===== src/rtl/vga_sync_decoder_pkg.sv =====
// Shared 640x480@60 timing constants and decoder FSM encodings.
// Used by the sync generator and the sync decoder alike.
package vga_sync_decoder_pkg;

   localparam int VGA_H_VISIBLE = 640;
   localparam int VGA_H_FP      = 16;
   localparam int VGA_H_SYNC    = 96;
   localparam int VGA_H_BP      = 48;
   localparam int VGA_V_VISIBLE = 480;
   localparam int VGA_V_FP      = 10;
   localparam int VGA_V_SYNC    = 2;
   localparam int VGA_V_BP      = 33;

   localparam int VGA_H_TOTAL =
      VGA_H_VISIBLE + VGA_H_FP + VGA_H_SYNC + VGA_H_BP;
   localparam int VGA_H_SYNC_START = VGA_H_VISIBLE + VGA_H_FP;
   localparam int VGA_V_TOTAL =
      VGA_V_VISIBLE + VGA_V_FP + VGA_V_SYNC + VGA_V_BP;
   localparam int VGA_V_SYNC_START = VGA_V_VISIBLE + VGA_V_FP;

   localparam int   VGA_LOCK_LINES = 4;
   localparam logic VGA_SYNC_POL   = 1'b0;

   localparam logic [1:0] ST_SEARCH  = 2'd0;
   localparam logic [1:0] ST_H_TRAIN = 2'd1;
   localparam logic [1:0] ST_H_LOCK  = 2'd2;
   localparam logic [1:0] ST_LOCKED  = 2'd3;

   function automatic logic [9:0] wrap_inc(
      input logic [9:0] v,
      input logic [9:0] last
   );
      return (v == last) ? 10'd0 : v + 10'd1;
   endfunction

endpackage


===== src/rtl/vga_sync_decoder_edge_sync.sv =====
// Sync input register plus active-edge detector.
// Edge is flagged the cycle after the active level is first registered.
module vga_edge_sync #(
   parameter logic SYNC_POL = 1'b0
) (
   input  logic clk_i,
   input  logic rst_i,
   input  logic sync_i,
   output logic edge_o
);

   logic sync_q;
   logic prev_q;

   // Reset to the idle level so an already-active input is not an edge.
   always_ff @(posedge clk_i) begin
      if (rst_i) begin
         sync_q <= ~SYNC_POL;
         prev_q <= ~SYNC_POL;
      end else begin
         sync_q <= sync_i;
         prev_q <= sync_q;
      end
   end

   assign edge_o = (sync_q == SYNC_POL) && (prev_q != SYNC_POL);

endmodule


===== src/rtl/vga_sync_decoder.sv =====
// Recovers VGA raster position from incoming hsync/vsync.
// Outputs are registered from next-state values to keep fixed latency.
module vga_sync_decoder
   import vga_sync_decoder_pkg::*;
#(
   parameter int   H_VISIBLE  = VGA_H_VISIBLE,
   parameter int   H_FP       = VGA_H_FP,
   parameter int   H_SYNC     = VGA_H_SYNC,
   parameter int   H_BP       = VGA_H_BP,
   parameter int   V_VISIBLE  = VGA_V_VISIBLE,
   parameter int   V_FP       = VGA_V_FP,
   parameter int   V_SYNC     = VGA_V_SYNC,
   parameter int   V_BP       = VGA_V_BP,
   parameter int   LOCK_LINES = VGA_LOCK_LINES,
   parameter logic SYNC_POL   = VGA_SYNC_POL
) (
   input  logic       Master_Clock_In,
   input  logic       Reset_In,
   input  logic       Sync_Horiz_In,
   input  logic       Sync_Vert_In,
   output logic [9:0] Val_Col_Out,
   output logic [9:0] Val_Row_Out,
   output logic       Disp_Ena_Out,
   output logic       Frame_Start_Out,
   output logic       Locked_Out,
   output logic [7:0] Sync_Err_Count_Out
);

   localparam int H_TOTAL = H_VISIBLE + H_FP + H_SYNC + H_BP;
   localparam int V_TOTAL = V_VISIBLE + V_FP + V_SYNC + V_BP;

   localparam logic [9:0] HT_M1 = 10'(H_TOTAL - 1);
   localparam logic [9:0] VT_M1 = 10'(V_TOTAL - 1);
   localparam logic [9:0] HSS   = 10'(H_VISIBLE + H_FP);
   localparam logic [9:0] VSS   = 10'(V_VISIBLE + V_FP);
   localparam logic [9:0] HV    = 10'(H_VISIBLE);
   localparam logic [9:0] VV    = 10'(V_VISIBLE);
   localparam logic [7:0] LL_M1 = 8'(LOCK_LINES - 1);

   logic h_edge;
   logic v_edge;

   vga_edge_sync #(.SYNC_POL(SYNC_POL)) u_hsync (
      .clk_i  (Master_Clock_In),
      .rst_i  (Reset_In),
      .sync_i (Sync_Horiz_In),
      .edge_o (h_edge)
   );

   vga_edge_sync #(.SYNC_POL(SYNC_POL)) u_vsync (
      .clk_i  (Master_Clock_In),
      .rst_i  (Reset_In),
      .sync_i (Sync_Vert_In),
      .edge_o (v_edge)
   );

   logic [1:0] state_q, state_d;
   logic [9:0] hp_q, hp_d;
   logic [9:0] vp_q, vp_d;
   logic [7:0] cnt_q, cnt_d;
   logic       pend_q, pend_d;
   logic [7:0] err_q, err_d;
   logic [9:0] col_q, col_d;
   logic [9:0] row_q, row_d;
   logic       de_q, de_d;
   logic       fs_q, fs_d;
   logic       lock_q, lock_d;

   logic [9:0] hp_nxt;
   logic       consume;
   logic       h_err;
   logic       v_err;

   always_comb begin
      hp_nxt  = wrap_inc(hp_q, HT_M1);
      consume = h_edge && (pend_q || v_edge);
      pend_d  = consume ? 1'b0 : (pend_q || v_edge);
      h_err   = (state_q != ST_SEARCH)
             && (h_edge != (hp_nxt == HSS));
      v_err   = (state_q == ST_LOCKED) && consume
             && (vp_q != VSS);

      hp_d    = h_edge ? HSS : hp_nxt;
      vp_d    = (hp_q == HT_M1 && !h_edge)
              ? wrap_inc(vp_q, VT_M1) : vp_q;
      cnt_d   = cnt_q;
      state_d = state_q;

      unique case (state_q)
         ST_SEARCH: begin
            if (h_edge) begin
               cnt_d   = '0;
               state_d = ST_H_TRAIN;
            end
         end
         ST_H_TRAIN: begin
            if (h_err) begin
               cnt_d = '0;
            end else if (h_edge) begin
               if (cnt_q == LL_M1) begin
                  cnt_d   = '0;
                  state_d = ST_H_LOCK;
               end else begin
                  cnt_d = cnt_q + 8'd1;
               end
            end
         end
         ST_H_LOCK: begin
            if (h_err) begin
               state_d = ST_SEARCH;
            end else if (consume) begin
               vp_d    = VSS;
               state_d = ST_LOCKED;
            end
         end
         ST_LOCKED: begin
            if (h_err || v_err) state_d = ST_SEARCH;
         end
         default: state_d = ST_SEARCH;
      endcase

      // Coincident H and V mismatches are one event.
      err_d = ((h_err || v_err) && err_q != 8'hFF)
            ? err_q + 8'd1 : err_q;

      lock_d = (state_d == ST_LOCKED);
      col_d  = lock_d ? hp_d : 10'd0;
      row_d  = lock_d ? vp_d : 10'd0;
      de_d   = lock_d && (hp_d < HV) && (vp_d < VV);
      fs_d   = lock_d && (hp_d == 10'd0) && (vp_d == 10'd0);
   end

   always_ff @(posedge Master_Clock_In) begin
      if (Reset_In) begin
         state_q <= ST_SEARCH;
         hp_q    <= '0;
         vp_q    <= '0;
         cnt_q   <= '0;
         pend_q  <= 1'b0;
         err_q   <= '0;
         col_q   <= '0;
         row_q   <= '0;
         de_q    <= 1'b0;
         fs_q    <= 1'b0;
         lock_q  <= 1'b0;
      end else begin
         state_q <= state_d;
         hp_q    <= hp_d;
         vp_q    <= vp_d;
         cnt_q   <= cnt_d;
         pend_q  <= pend_d;
         err_q   <= err_d;
         col_q   <= col_d;
         row_q   <= row_d;
         de_q    <= de_d;
         fs_q    <= fs_d;
         lock_q  <= lock_d;
      end
   end

   assign Val_Col_Out        = col_q;
   assign Val_Row_Out        = row_q;
   assign Disp_Ena_Out       = de_q;
   assign Frame_Start_Out    = fs_q;
   assign Locked_Out         = lock_q;
   assign Sync_Err_Count_Out = err_q;

endmodule


===== config.mk =====
export PLATFORM = ihp-sg13g2
export DESIGN_NAME = vga_sync_decoder
export DESIGN_NICKNAME = d
export VERILOG_FILES = /design/src/rtl/vga_sync_decoder_pkg.sv /design/src/rtl/vga_sync_decoder_edge_sync.sv /design/src/rtl/vga_sync_decoder.sv
export SDC_FILE = /design/constraint.sdc
export NUM_CORES = 1
export LEC_CHECK = 0
export BUFFER_PORTS_ARGS = -buffer_cell sg13g2_buf_2
export CORE_MARGIN = 20
export CORE_UTILIZATION = 35
export DETAILED_ROUTE_END_ITERATION = 8
export GPL_ROUTABILITY_DRIVEN = 0
export PLACE_DENSITY_LB_ADDON = 0.12
export SYNTH_ARGS = -nofsm -noshare
export SYNTH_HDL_FRONTEND = slang
export SYNTH_SLANG_ARGS = --single-unit

===== constraint.sdc =====
create_clock -name Master_Clock_In -period 1.8 [get_ports Master_Clock_In]
set_input_delay 0.18 -clock Master_Clock_In [delete_from_list [all_inputs] [get_ports Master_Clock_In]]
set_output_delay 0.18 -clock Master_Clock_In [all_outputs]
set_load 0.005 [all_outputs]

# After elaboration in Yosys (flattened, before gate mapping)

Index checks and enable logic that the tools add are counted.

Mux-type cells: 20
Magnitude comparators: 2
Add/subtract/negate cells: 4
Reductions and logical operators: 23
Eq/ne operators: 13
Bitwise gates (word level): 3

Operators by type and width:

| operator              | number |
|---|---|
| $mux 10               | 7 |
| $mux 8                | 4 |
| $eq 10x10->1 const B  | 3 |
| $add 10x1->10 const B | 2 |
| $logic_not 10->1      | 2 |
| $add 8x1->8 const B   | 2 |
| $pmux 8 s2            | 1 |
| $mux 2                | 7 |
| $logic_and 1x1->1     | 12 |
| $lt 10x10->1 const B  | 1 |
| $lt 10x9->1 const B   | 1 |
| $ne 10x9->1 const B   | 1 |
| $eq 8x2->1 const B    | 1 |
| $ne 8x8->1 const B    | 1 |
| $pmux 2 s4            | 1 |
| $eq 2x2->1 const B    | 3 |
| $reduce_bool 2->1     | 2 |
| $reduce_or 2->1       | 2 |
| $ne 3x3->1 const B    | 1 |
| $not 1->1             | 3 |
| $reduce_and 3->1      | 1 |
| $eq 2x1->1 const B    | 1 |
| $logic_not 2->1       | 1 |
| $logic_or 1x1->1      | 2 |
| other kinds (3)       | 3 |

Logic and storage cells: 80
Register bits after elaboration: 66
Output and inout bits: 31
Bits of input ports: 4

# Longest topological paths before layout

Gate-level depths: netlist of the first run.

Depth in word-level cells: 12
Mapped depth: 9

# By module

A second synthesis of the first run with hierarchy kept.

Cells, all modules: 349
Area total of the unflattened synthesis: 5993.0 µm²

By module, submodules not included:

| module           | area an instance (µm²) | instances | cells an instance |
|---|---|---|---|
| vga_sync_decoder | 5728.1                 | 1         | 337 |
| vga_edge_sync    | 132.5                  | 2         | 6 |

# Worst setup path after synthesis of the first run

OpenSTA, ideal clock, no wires.

Path kind: reg-to-reg
From: register hp_q[0]
To: register cnt_q[7]
Cell stages (with the launch flop): 8
Setup time: 0.124 ns
Data arrival time: 1.291 ns
Path slack: 0.385 ns
Cells stage by stage: dfrbpq_1 and4_1 buf_8 nand4_1 o21ai_1 nand4_1 xor2_1 nor2_1

Cells in the longest elaborated chain, start to end: 7
Elaborated cells on any way between the ends: 10

RTL lines:

| what                                                     | line                       | text |
|---|---|---|
| start, declared                                          | vga_sync_decoder.sv:58     | `logic [9:0] hp_q, hp_d;` |
| start signal, assigned                                   | vga_sync_decoder.sv:148    | `hp_q <= hp_d;` |
| $add 10x1->10 or $eq 10x10->1 (tied branches)            | vga_sync_decoder_pkg.sv:33 | `return (v == last) ? 10'd0 : v + 10'd1;` |
| $mux 10 (*)                                              | vga_sync_decoder_pkg.sv:33 |  |
| $eq 10x10->1 (*)                                         | vga_sync_decoder.sv:79     | `&& (h_edge != (hp_nxt == HSS));` |
| $ne 1x1->1 (*)                                           | vga_sync_decoder.sv:79     |  |
| $logic_and 1x1->1 (*)                                    | vga_sync_decoder.sv:79     |  |
| $ne 3x3->1 (no line) or $mux 8 (tied branches)           | n/a                        |  |
| $reduce_and 3->1 (no line) or $pmux 8 s2 (tied branches) | n/a                        |  |
| end signal, assigned                                     | vga_sync_decoder.sv:150    | `cnt_q <= cnt_d;` |
| end, declared                                            | vga_sync_decoder.sv:60     | `logic [7:0] cnt_q, cnt_d;` |

Every way passes the cells marked *; elsewhere a longest branch is shown, timed or not.
A chain may end at the register's enable or synchronous reset.

# Worst setup path after layout of the first run

From: register hp_q[0]
To: register state_q[0]

Cells in the longest elaborated chain, start to end: 8
Elaborated cells on any way between the ends: 11

RTL lines:

| what                                          | line                       | text |
|---|---|---|
| $add 10x1->10 or $eq 10x10->1 (tied branches) | vga_sync_decoder_pkg.sv:33 |  |
| $mux 10 (*)                                   | vga_sync_decoder_pkg.sv:33 |  |
| $eq 10x10->1 (*)                              | vga_sync_decoder.sv:79     |  |
| $ne 1x1->1 (*)                                | vga_sync_decoder.sv:79     |  |
| $logic_and 1x1->1 (*)                         | vga_sync_decoder.sv:79     |  |
| $logic_or 1x1->1                              | vga_sync_decoder.sv:117    | `if (h_err \|\| v_err) state_d = ST_SEARCH;` |
| $mux 2                                        | vga_sync_decoder.sv:117    |  |
| $pmux 2 s4 (*)                                | vga_sync_decoder.sv:89     | `unique case (state_q)` |
| end signal, assigned                          | vga_sync_decoder.sv:147    | `state_q <= state_d;` |
| end, declared                                 | vga_sync_decoder.sv:57     | `logic [1:0] state_q, state_d;` |

Marks and branches as above.

==> run metrics, run 1 <==
Tcrit/Tclk final=around 85%; Synth area leaders=dfrbpq_1 55%, nor2_1 4.5%, a21oi_1 4.5%, xnor2_1 3.4%, xor2_1 3.2%; dpl hpwl=between 7000 and 8000 um; max-fanout violation count=1; Setup-failing EPs final=0; Reg power frac=a little over three fifths; CP Data Arrival Time=~1.7 ns; Peak Freq=653.5 MHz; CP bufs+invs=2; switching part of the total=between 10% and 20%; P per Cell Area=about 450 mW/mm2; Clk pwr share=35.1%; number of port buffers=34; WL/cell=20.82 um; core area=0.01617 mm2; DRC=0; leading area contributor after synthesis=dfrbpq_1; multi-input logic area=0.002440 mm2; Initial Utilization=a little over a third; clock edge transition at the registers on the reported setup and hold paths=0.03 ns; delay of the slowest critical-path stage=approximately 0.3 ns; Max transition margin=between 80% and 90%; status=complete, but fails checks; Die X=169.9 um; Worst-Skew Late Latency=~0.33 ns; Critical-path top delay cell=a221oi_1; wire length on Metal2=roughly 5600 um; internal power=approximately 0.0027 W; Post-Synthesis Cells=around 340; most common cell in the netlist=dfrbpq_1; total track usage=between 4 and 5%; die height=about 170 um; P&R area growth vs syn=21.78%; via density per instance=5.399; H-tree depth=4; Setup TNS=0 ns; Post-DRT Antenna Nets=0; Yosys reg bits=between 60 and 70; CP top delay family=buffers and inverters; post-route cell area=about 0.0072 mm2; Power, Total=0.003206 W; most frequent cells after synthesis=66 x dfrbpq_1, 37 x nor2_1, 29 x a21oi_1, 18 x nand2_1; Synth cell types=32; number of tapcells=0; failing checks=fanout limit; Nets=471; Post-synth top flop=dfrbpq_1; Num CTS Buffers=17; sequential share of the synthesized area=54.75%; first-pass GRT wire length=16120 um; pins over their slew limit=0; Max Cap Viol=0; Metal3 wire len=4279 um; Fin. Hold Viols=0; postcts setup bufs=0; crit end category=register; cell leakage power=583.9 nW; Syn Area/Cell=around 17 um2; clock tree sinks=66; Antenna diodes=0; synthesized area=slightly below 0.006 mm2; total grt overflow=0; RSZ-0062 raised after global routing=no; initial antenna violation count=0; overall routed net length=approximately 10000 um; Yosys top cell area share=54.75%; NetSw=about 0.0005 W; Clock Skew=between 0.002 and 0.0025 ns; Starting DRT DRC Count=120; Cell Chain, Critical Path=and4_1 > nand4_1 > buf_1 > a221oi_1 > buf_1 > a21oi_1; vias in the first global route=roughly 2700; Synth Warn #=1; CP most frequent cell=buf_1; actual slew at the worst max-slew pin=between 0.3 and 0.4 ns; via count=roughly 2600; combinational power share=2.4%; share of layout cells above drive strength 1=11.27%; worst min path class=input pin to register; worst-case clock buffer depth=2; Root Driver=buf_4; filler instances=between 1000 and 1500; Min Clock Period, post-route=1.530 ns; Die ar.=approximately 0.029 mm2; drt pass-1 iters=4; Area after DPL=0.006692 mm2; Peak VDD IR=approximately 3.7 mV; Std-Cell Rows=33; WL Metal4=134 um; Crit Path Class=register to register; Setup crit start kind=register; register area=between 0.003 and 0.004 mm2; CTS tree=done; largest net degree at the start of global routing=17; Ports=35; WP data required=approximately 2.0 ns; crit path max fanout=8
## final cells by class
class	instances	share of cell area [%]
Sequential cell	66	44.95
Multi-Input combinational cell	245	33.93
Timing Repair Buffer	58	6.963
Tie cell	66	6.660
Clock buffer	17	5.449
Clock inverter	14	1.060
Inverter	13	0.9839
## flip-flops by register name, summed over array words and instances, names as in the netlist
register,flops
Locked_Out,1
state_q,2
pend_q,1
Sync_Err_Count_Out,8
cnt_q,8
Frame_Start_Out,1
vp_q,10
Val_Col_Out,10
u_hsync.sync_q,1
Disp_Ena_Out,1
Val_Row_Out,10
hp_q,10
u_vsync.sync_q,1
u_vsync.prev_q,1
u_hsync.prev_q,1
## cell usage in the layout (no fill, tap or decap), types with 2 or more instances in the layout
| cell type | n |
|---|---|
| nor2b_1 | 12 |
| a221oi_1 | 3 |
| or3_1 | 5 |
| nor2_1 | 37 |
| tiehi | 66 |
| dlygate4sd3_1 | 2 |
| buf_2 | 34 |
| mux2_1 | 2 |
| nor3_1 | 13 |
| or4_1 | 2 |
| o21ai_1 | 16 |
| dfrbpq_1 | 66 |
| buf_8 | 16 |
| or2_1 | 7 |
| nand2_1 | 18 |
| xor2_1 | 13 |
| buf_1 | 22 |
| nand3_1 | 16 |
| and3_1 | 3 |
| a21oi_1 | 29 |
| nor4_1 | 9 |
| inv_1 | 27 |
| xnor2_1 | 14 |
| and2_1 | 15 |
| nand4_1 | 15 |
| nand2b_1 | 7 |
| and4_1 | 4 |
## through the flow
step | setup slack [ns] | utilization [%] | hold slack (ns) | std cells
6_report | 0.2698 | 44.49 | 0.03413 | 479
3_5_place_dp | 0.2583 | 41.39 | 0.3022 | 446
5_1_grt | 0.1174 | 44.49 | 0.02704 | 479
3_3_place_gp | 0.2843 | 41.39 | 0.2995 | 446
4_1_cts | 0.2435 | 44.49 | 0.02589 | 479
2_1_floorplan | 0.3848 | - | 0.2852 | 404
## path summary, 6_finish.rpt
| check | start | to | slack (ns) | depth (start not counted) |
|---|---|---|---|---|
| max | hp_q[0] | state_q[0] | 0.27 | 6 |
| min | Reset_In | vp_q[2] | 0.03 | 2 |
| max reg2reg | hp_q[0] | state_q[0] | 0.27 | 6 |
| min reg2reg | u_vsync.sync_q | u_vsync.prev_q | 0.31 | 1 |
## power groups by stage
stage	clock (W)	combinational (W)	sequential, W
after floorplan	0	0.0000563	0.00202
after global placement	0	0.0000733	0.00202
after detailed placement	0	0.0000729	0.00202
after CTS	0.00116	0.0000760	0.00200
after global routing	0.00122	0.0000880	0.00200
final	0.00113	0.0000770	0.00200
## cell families (layout without fill, tap and decap cells)
family                 after synthesis  in the layout  share of synthesized area, %
AND/OR/NAND/NOR                    166            166                         25.99
flip-flops                          66             66                         54.75
AO/OA/AOI/OAI                       50             50                         8.079
XOR/XNOR                            27             27                         6.636
buffers and inverters               27            102                         3.810
multiplexers                         2              2                        0.6144
other                                1             66                        0.1229
## what timing repair did
action / 4_1_cts / 5_1_grt
hold buffers: 2 / 0
gates resized for setup: 0 / 0
hold endpoints to repair: 2 / 0
## routing by layer
layer	GRT usage, %	part of all wire (%)	vias to the layer above
Metal1	-	-	1425
Metal2	12.36	56	1122
Metal3	8.021	43	37
Metal4	0	1.3	2
Metal5	0	0.050	-
(Power assumes the default switching activity.)
==> run 2: changes to the inputs <==
clock period = 1.9 ns   (was 1.8 ns; I/O delays follow)
==> run 2 against run 1 <==
Effect of this change: the run still ends with fanout limit unresolved; worst hold slack got worse by 0.0066 ns; worst setup slack got worse by 0.086 ns; via count about the same; fmax decreased by 11%; count of clock-buffer cells in the layout unchanged; clock power decreased by 6%; non-clock buffer count decreased by 3; cell count decreased by 0.63%; sequential share of layout area increased by 0.14 points; global-route usage about the same; power decreased by 5.4%; first-iteration DRC count increased by 0.83%.
==> run metrics, run 2 (same netlist as run 1, synthesis figures left out) <==
postcts setup bufs=0; number of port buffers=34; actual slew at the worst max-slew pin=roughly 0.35 ns; Max Cap Viol=0; Setup TNS=0 ns; core area=around 0.016 mm2; CTS tree=done; WP data required=2.10 ns; clock edge transition at the registers on the reported setup and hold paths=roughly 0.030 ns; Fin. Hold Viols=0; Initial Utilization=a little over a third; Power, Total=between 0.003 and 0.004 W; clock tree sinks=66; P per Cell Area=423.0 mW/mm2; worst-case clock buffer depth=2; Max transition margin=85.87%; crit end category=register; H-tree depth=4; Min Clock Period, post-route=around 1.7 ns; share of layout cells above drive strength 1=between 10% and 20%; crit path max fanout=8; Worst-Skew Late Latency=about 0.33 ns; via count=about 2600; Ports=35; Starting DRT DRC Count=between 100 and 150; total track usage=~5.0%; most frequent cells in the layout=66 x dfrbpq_1, 66 x tiehi, 37 x nor2_1; cell leakage power=just under 600 nW; Cell Chain, Critical Path=and4_1 > nand4_1 > nor4_1 > a221oi_1 > buf_1 > nor3_1; initial antenna violation count=0; P&R area growth vs syn=21.41%; internal power=~0.0026 W; Critical-path top delay cell=nand4_1; vias in the first global route=approximately 2700; first-pass GRT wire length=16240 um; status=complete, but fails checks; hold_ws=between 0.02 and 0.03 ns; CP bufs+invs=1; Setup-failing EPs final=0; wire length on Metal2=roughly 5500 um; Antenna diodes=0; RSZ-0062 raised after global routing=no; worst min path class=input pin to register; switching part of the total=15.39%; pins over their slew limit=0; Reg power frac=between 60 and 70%; Root Driver=buf_4; number of tapcells=0; Peak Freq=582.5 MHz; largest net degree at the start of global routing=17; Metal3 wire len=between 4000 and 5000 um; Crit Path Class=register to register; max-fanout violation count=1; combinational power share=around 2.4%; Die X=169.9 um; overall routed net length=approximately 10000 um; via density per instance=5.431; WL Metal4=a little over 90 um; CP Data Arrival Time=about 1.9 ns; Num CTS Buffers=17; die height=169.9 um; Std-Cell Rows=33; failing checks=fanout limit; Tcrit/Tclk final=between 90% and 100%; drt pass-1 iters=4; Die ar.=between 0.02 and 0.03 mm2; Peak VDD IR=8.036 mV; Post-DRT Antenna Nets=0; NetSw=between 0.0004 and 0.0005 W; Nets=about 470; Setup crit start kind=register; total grt overflow=0; dpl hpwl=7366 um; DRC=0; Clock Skew=~0.0048 ns; Clk pwr share=35.1%; CP top delay family=simple AND/OR/NAND/NOR gates; delay of the slowest critical-path stage=approximately 0.32 ns; WL/cell=between 20 and 25 um
[run 2: cell types whose count changed in the layout (fill, tap and decap cells not counted), sizes merged]
cell	before	now
buf	73	70
[run 2: area by class of cell]
type	instances	area, um2
tie	66	479.0
clock inverter	14	76.20
fill	995	8996
timing repair buffer	55	479.0
sequential	66	3233
multi-input combinational	245	2440
inverter	13	70.76
clock buffer	17	391.9
[run 2: path summary, 6_finish.rpt]
check,start,endpoint,slack (ns),cells past startpoint
max reg2reg,hp_q[0],Val_Col_Out[6],0.18,6
max,hp_q[0],Val_Col_Out[6],0.18,6
min,Reset_In,vp_q[3],0.03,2
min reg2reg,pend_q,pend_q,0.31,2
[run 2: metal layers]
layer	GRT usage, %	part of all wire (%)
Metal2	12.46	56
Metal3	8.069	43
Metal4	0	0.93
Metal5	0	0
[run 2: stage by stage]
step	utilization, %	instance area (um2)	std cells	setup WS [ns]
5_1_grt	44.35	7171	476	0.01608
3_5_place_dp	41.26	6670	443	0.1687
2_1_floorplan	-	6378	404	0.4848
3_3_place_gp	41.26	6670	443	0.2863
4_1_cts	44.15	7138	474	0.1554
6_report	44.35	7171	476	0.1833
[run 2: power by group through the flow]
stage	sequential, W	clock (W)	combinational, W
5_1_grt	0.00190	0.00117	0.0000825
3_5_place_dp	0.00192	0	0.0000683
6_report	0.00190	0.00106	0.0000713
3_3_place_gp	0.00192	0	0.0000679
4_1_cts	0.00190	0.00111	0.0000685
2_1_floorplan	0.00191	0	0.0000534
[run 2: repair_timing]
| item | 4_1_cts | 5_1_grt |
|---|---|---|
| hold endpoints to repair | 0 | 2 |
| resized for setup | 0 | 0 |
| hold buffers | 0 | 2 |
==> run 3: changes to the inputs <==
CAP_MARGIN = 20   (was unset)
CORE_UTILIZATION = 49   (was 35)
TNS_END_PERCENT = 1   (was unset)
==> run 3 against run 2 <==
Effect of this change: the run still ends with fanout limit unresolved; clock power is essentially flat; routed wire length shrank 2.6%; sequential power is essentially flat; clock skew shrank 0.0017 ns; global-route usage grew 1.2 points; sequential share of layout area grew 0.14 points; first-iteration DRC count grew 34%; via count is essentially flat; register-to-register slack gained 0.04 ns; combinational power is essentially flat; non-clock buffer count shrank 3; largest cell class unchanged.
==> run metrics, run 3 (same netlist as run 1, synthesis figures left out) <==
Nets=465; Cell Chain, Critical Path=and4_1 > nand4_1 > nor4_1 > a221oi_1 > buf_1 > nor3_1; Starting DRT DRC Count=approximately 160; pins over their slew limit=0; postcts setup bufs=0; number of port buffers=34; drt pass-1 iters=5; Std-Cell Rows=28; Fin. Hold Viols=0; Setup crit start kind=register; total track usage=under 10%; initial antenna violation count=0; actual slew at the worst max-slew pin=roughly 0.35 ns; P per Cell Area=423.6 mW/mm2; total grt overflow=0; WP data required=around 2.1 ns; vias in the first global route=~2600; Die X=about 150 um; delay of the slowest critical-path stage=0.30 ns; Antenna diodes=0; failing checks=fanout limit; Root Driver=buf_4; RSZ-0062 raised after global routing=no; P&R area growth vs syn=21.04%; Min Clock Period, post-route=between 1.5 and 2 ns; dpl hpwl=approximately 7300 um; number of tapcells=0; via density per instance=~5.5; Finished Core Util=slightly above 60%; Post-DRT Antenna Nets=0; Critical-path top delay cell=nand4_1; Die ar.=roughly 0.022 mm2; DRC=0; r2r worst-path depth=6; overall routed net length=approximately 9600 um; filler instances=roughly 650; via count=between 2000 and 3000; share of layout cells above drive strength 1=between 10% and 20%; Ports=35; WL/cell=just over 20 um; Clock Skew=approximately 0.0031 ns; clock tree sinks=66; Crit Path Class=register to register; Setup TNS=0 ns; Initial Utilization=about half; most frequent cells in the layout=66 x dfrbpq_1, 66 x tiehi, 37 x nor2_1; first-pass GRT wire length=about 15000 um; Max transition margin=between 80% and 90%; clock edge transition at the registers on the reported setup and hold paths=roughly 0.030 ns; FF-to-FF setup slack=0.23 ns; Num CTS Buffers=17; status=complete, but fails checks; largest net degree at the start of global routing=17; crit path max fanout=7; CP Data Arrival Time=between 1.5 and 2 ns; Peak Freq=around 600 MHz; core area=0.01158 mm2; CTS tree=done; Worst-Skew Late Latency=roughly 0.33 ns; worst min path class=input pin to register; Max Cap Viol=0; register area=between 0.003 and 0.004 mm2; crit end category=register; worst-case clock buffer depth=2; max-fanout violation count=1; Power, Total=roughly 0.003 W; Tcrit/Tclk final=just under 90%; die height=between 100 and 150 um; H-tree depth=4; cell leakage power=301.2 nW; Setup-failing EPs final=0; Peak VDD IR=roughly 4.4 mV; multi-input logic area=0.002440 mm2; Hold Path Cell Cnt=2
## run 3: cell count changes in the layout (fill, tap and decap cells not counted), sizes merged
cell	previous run	this run
buf	70	67
## run 3: area by class of cell
class	instances	area share [%]
tie cells	66	6.701
repair buffers	52	6.396
clock inverters	14	1.066
inverters	13	0.9898
flip-flops and latches	66	45.23
multi-input cells	245	34.14
clock buffers	17	5.482
## run 3: critical path, delay by kind of cell, from the launching register on
family | cells | cell delay, ns
simple gates | 4 | 0.94
flops | 1 | 0.23
compound gates | 1 | 0.20
buf+inv | 1 | 0.18
## run 3: worst paths after layout
check	endpoint	startpoint
setup / recovery	Val_Col_Out[8]	hp_q[0]
hold / removal	state_q[0]	Reset_In
setup reg to reg	Val_Col_Out[8]	hp_q[0]
hold reg to reg	pend_q	pend_q
## run 3: stage by stage
step	hold WS [ns]	instance area [um2]	setup WS, ns	std cells
floorplan	0.2858	6378	0.4848	404
finish	0.03191	7149	0.2261	473
CTS	0.007010	7116	0.2041	471
global route	0.03609	7149	0.03049	473
global placement	0.2986	6648	0.2942	440
detailed placement	0.3025	6648	0.2248	440
## run 3: routing by layer
| metal | share of wire (%) | global-route usage (%) | wire length (um) | up-vias |
|---|---|---|---|---|
| Metal1 | - | - | - | 1411 |
| Metal3 | 41 | 9.256 | 3924 | 51 |
| Metal2 | 57 | 16.57 | 5428 | 1125 |
| Metal4 | 2.4 | 0 | 228 | 0 |
| Metal5 | 0 | 0 | 0 | - |
## run 3: power by group
group | internal (W) | total [W] | switching, W
Sequential | 0.00189 | 0.00190 | 0.00000936
Clock | 0.000656 | 0.00106 | 0.000403
Combinational | 0.0000213 | 0.0000714 | 0.0000500
## run 3: what timing repair did
item,CTS,global route
hold buffers,0,2
resized for setup,0,0
endpoints found under the hold margin,0,2
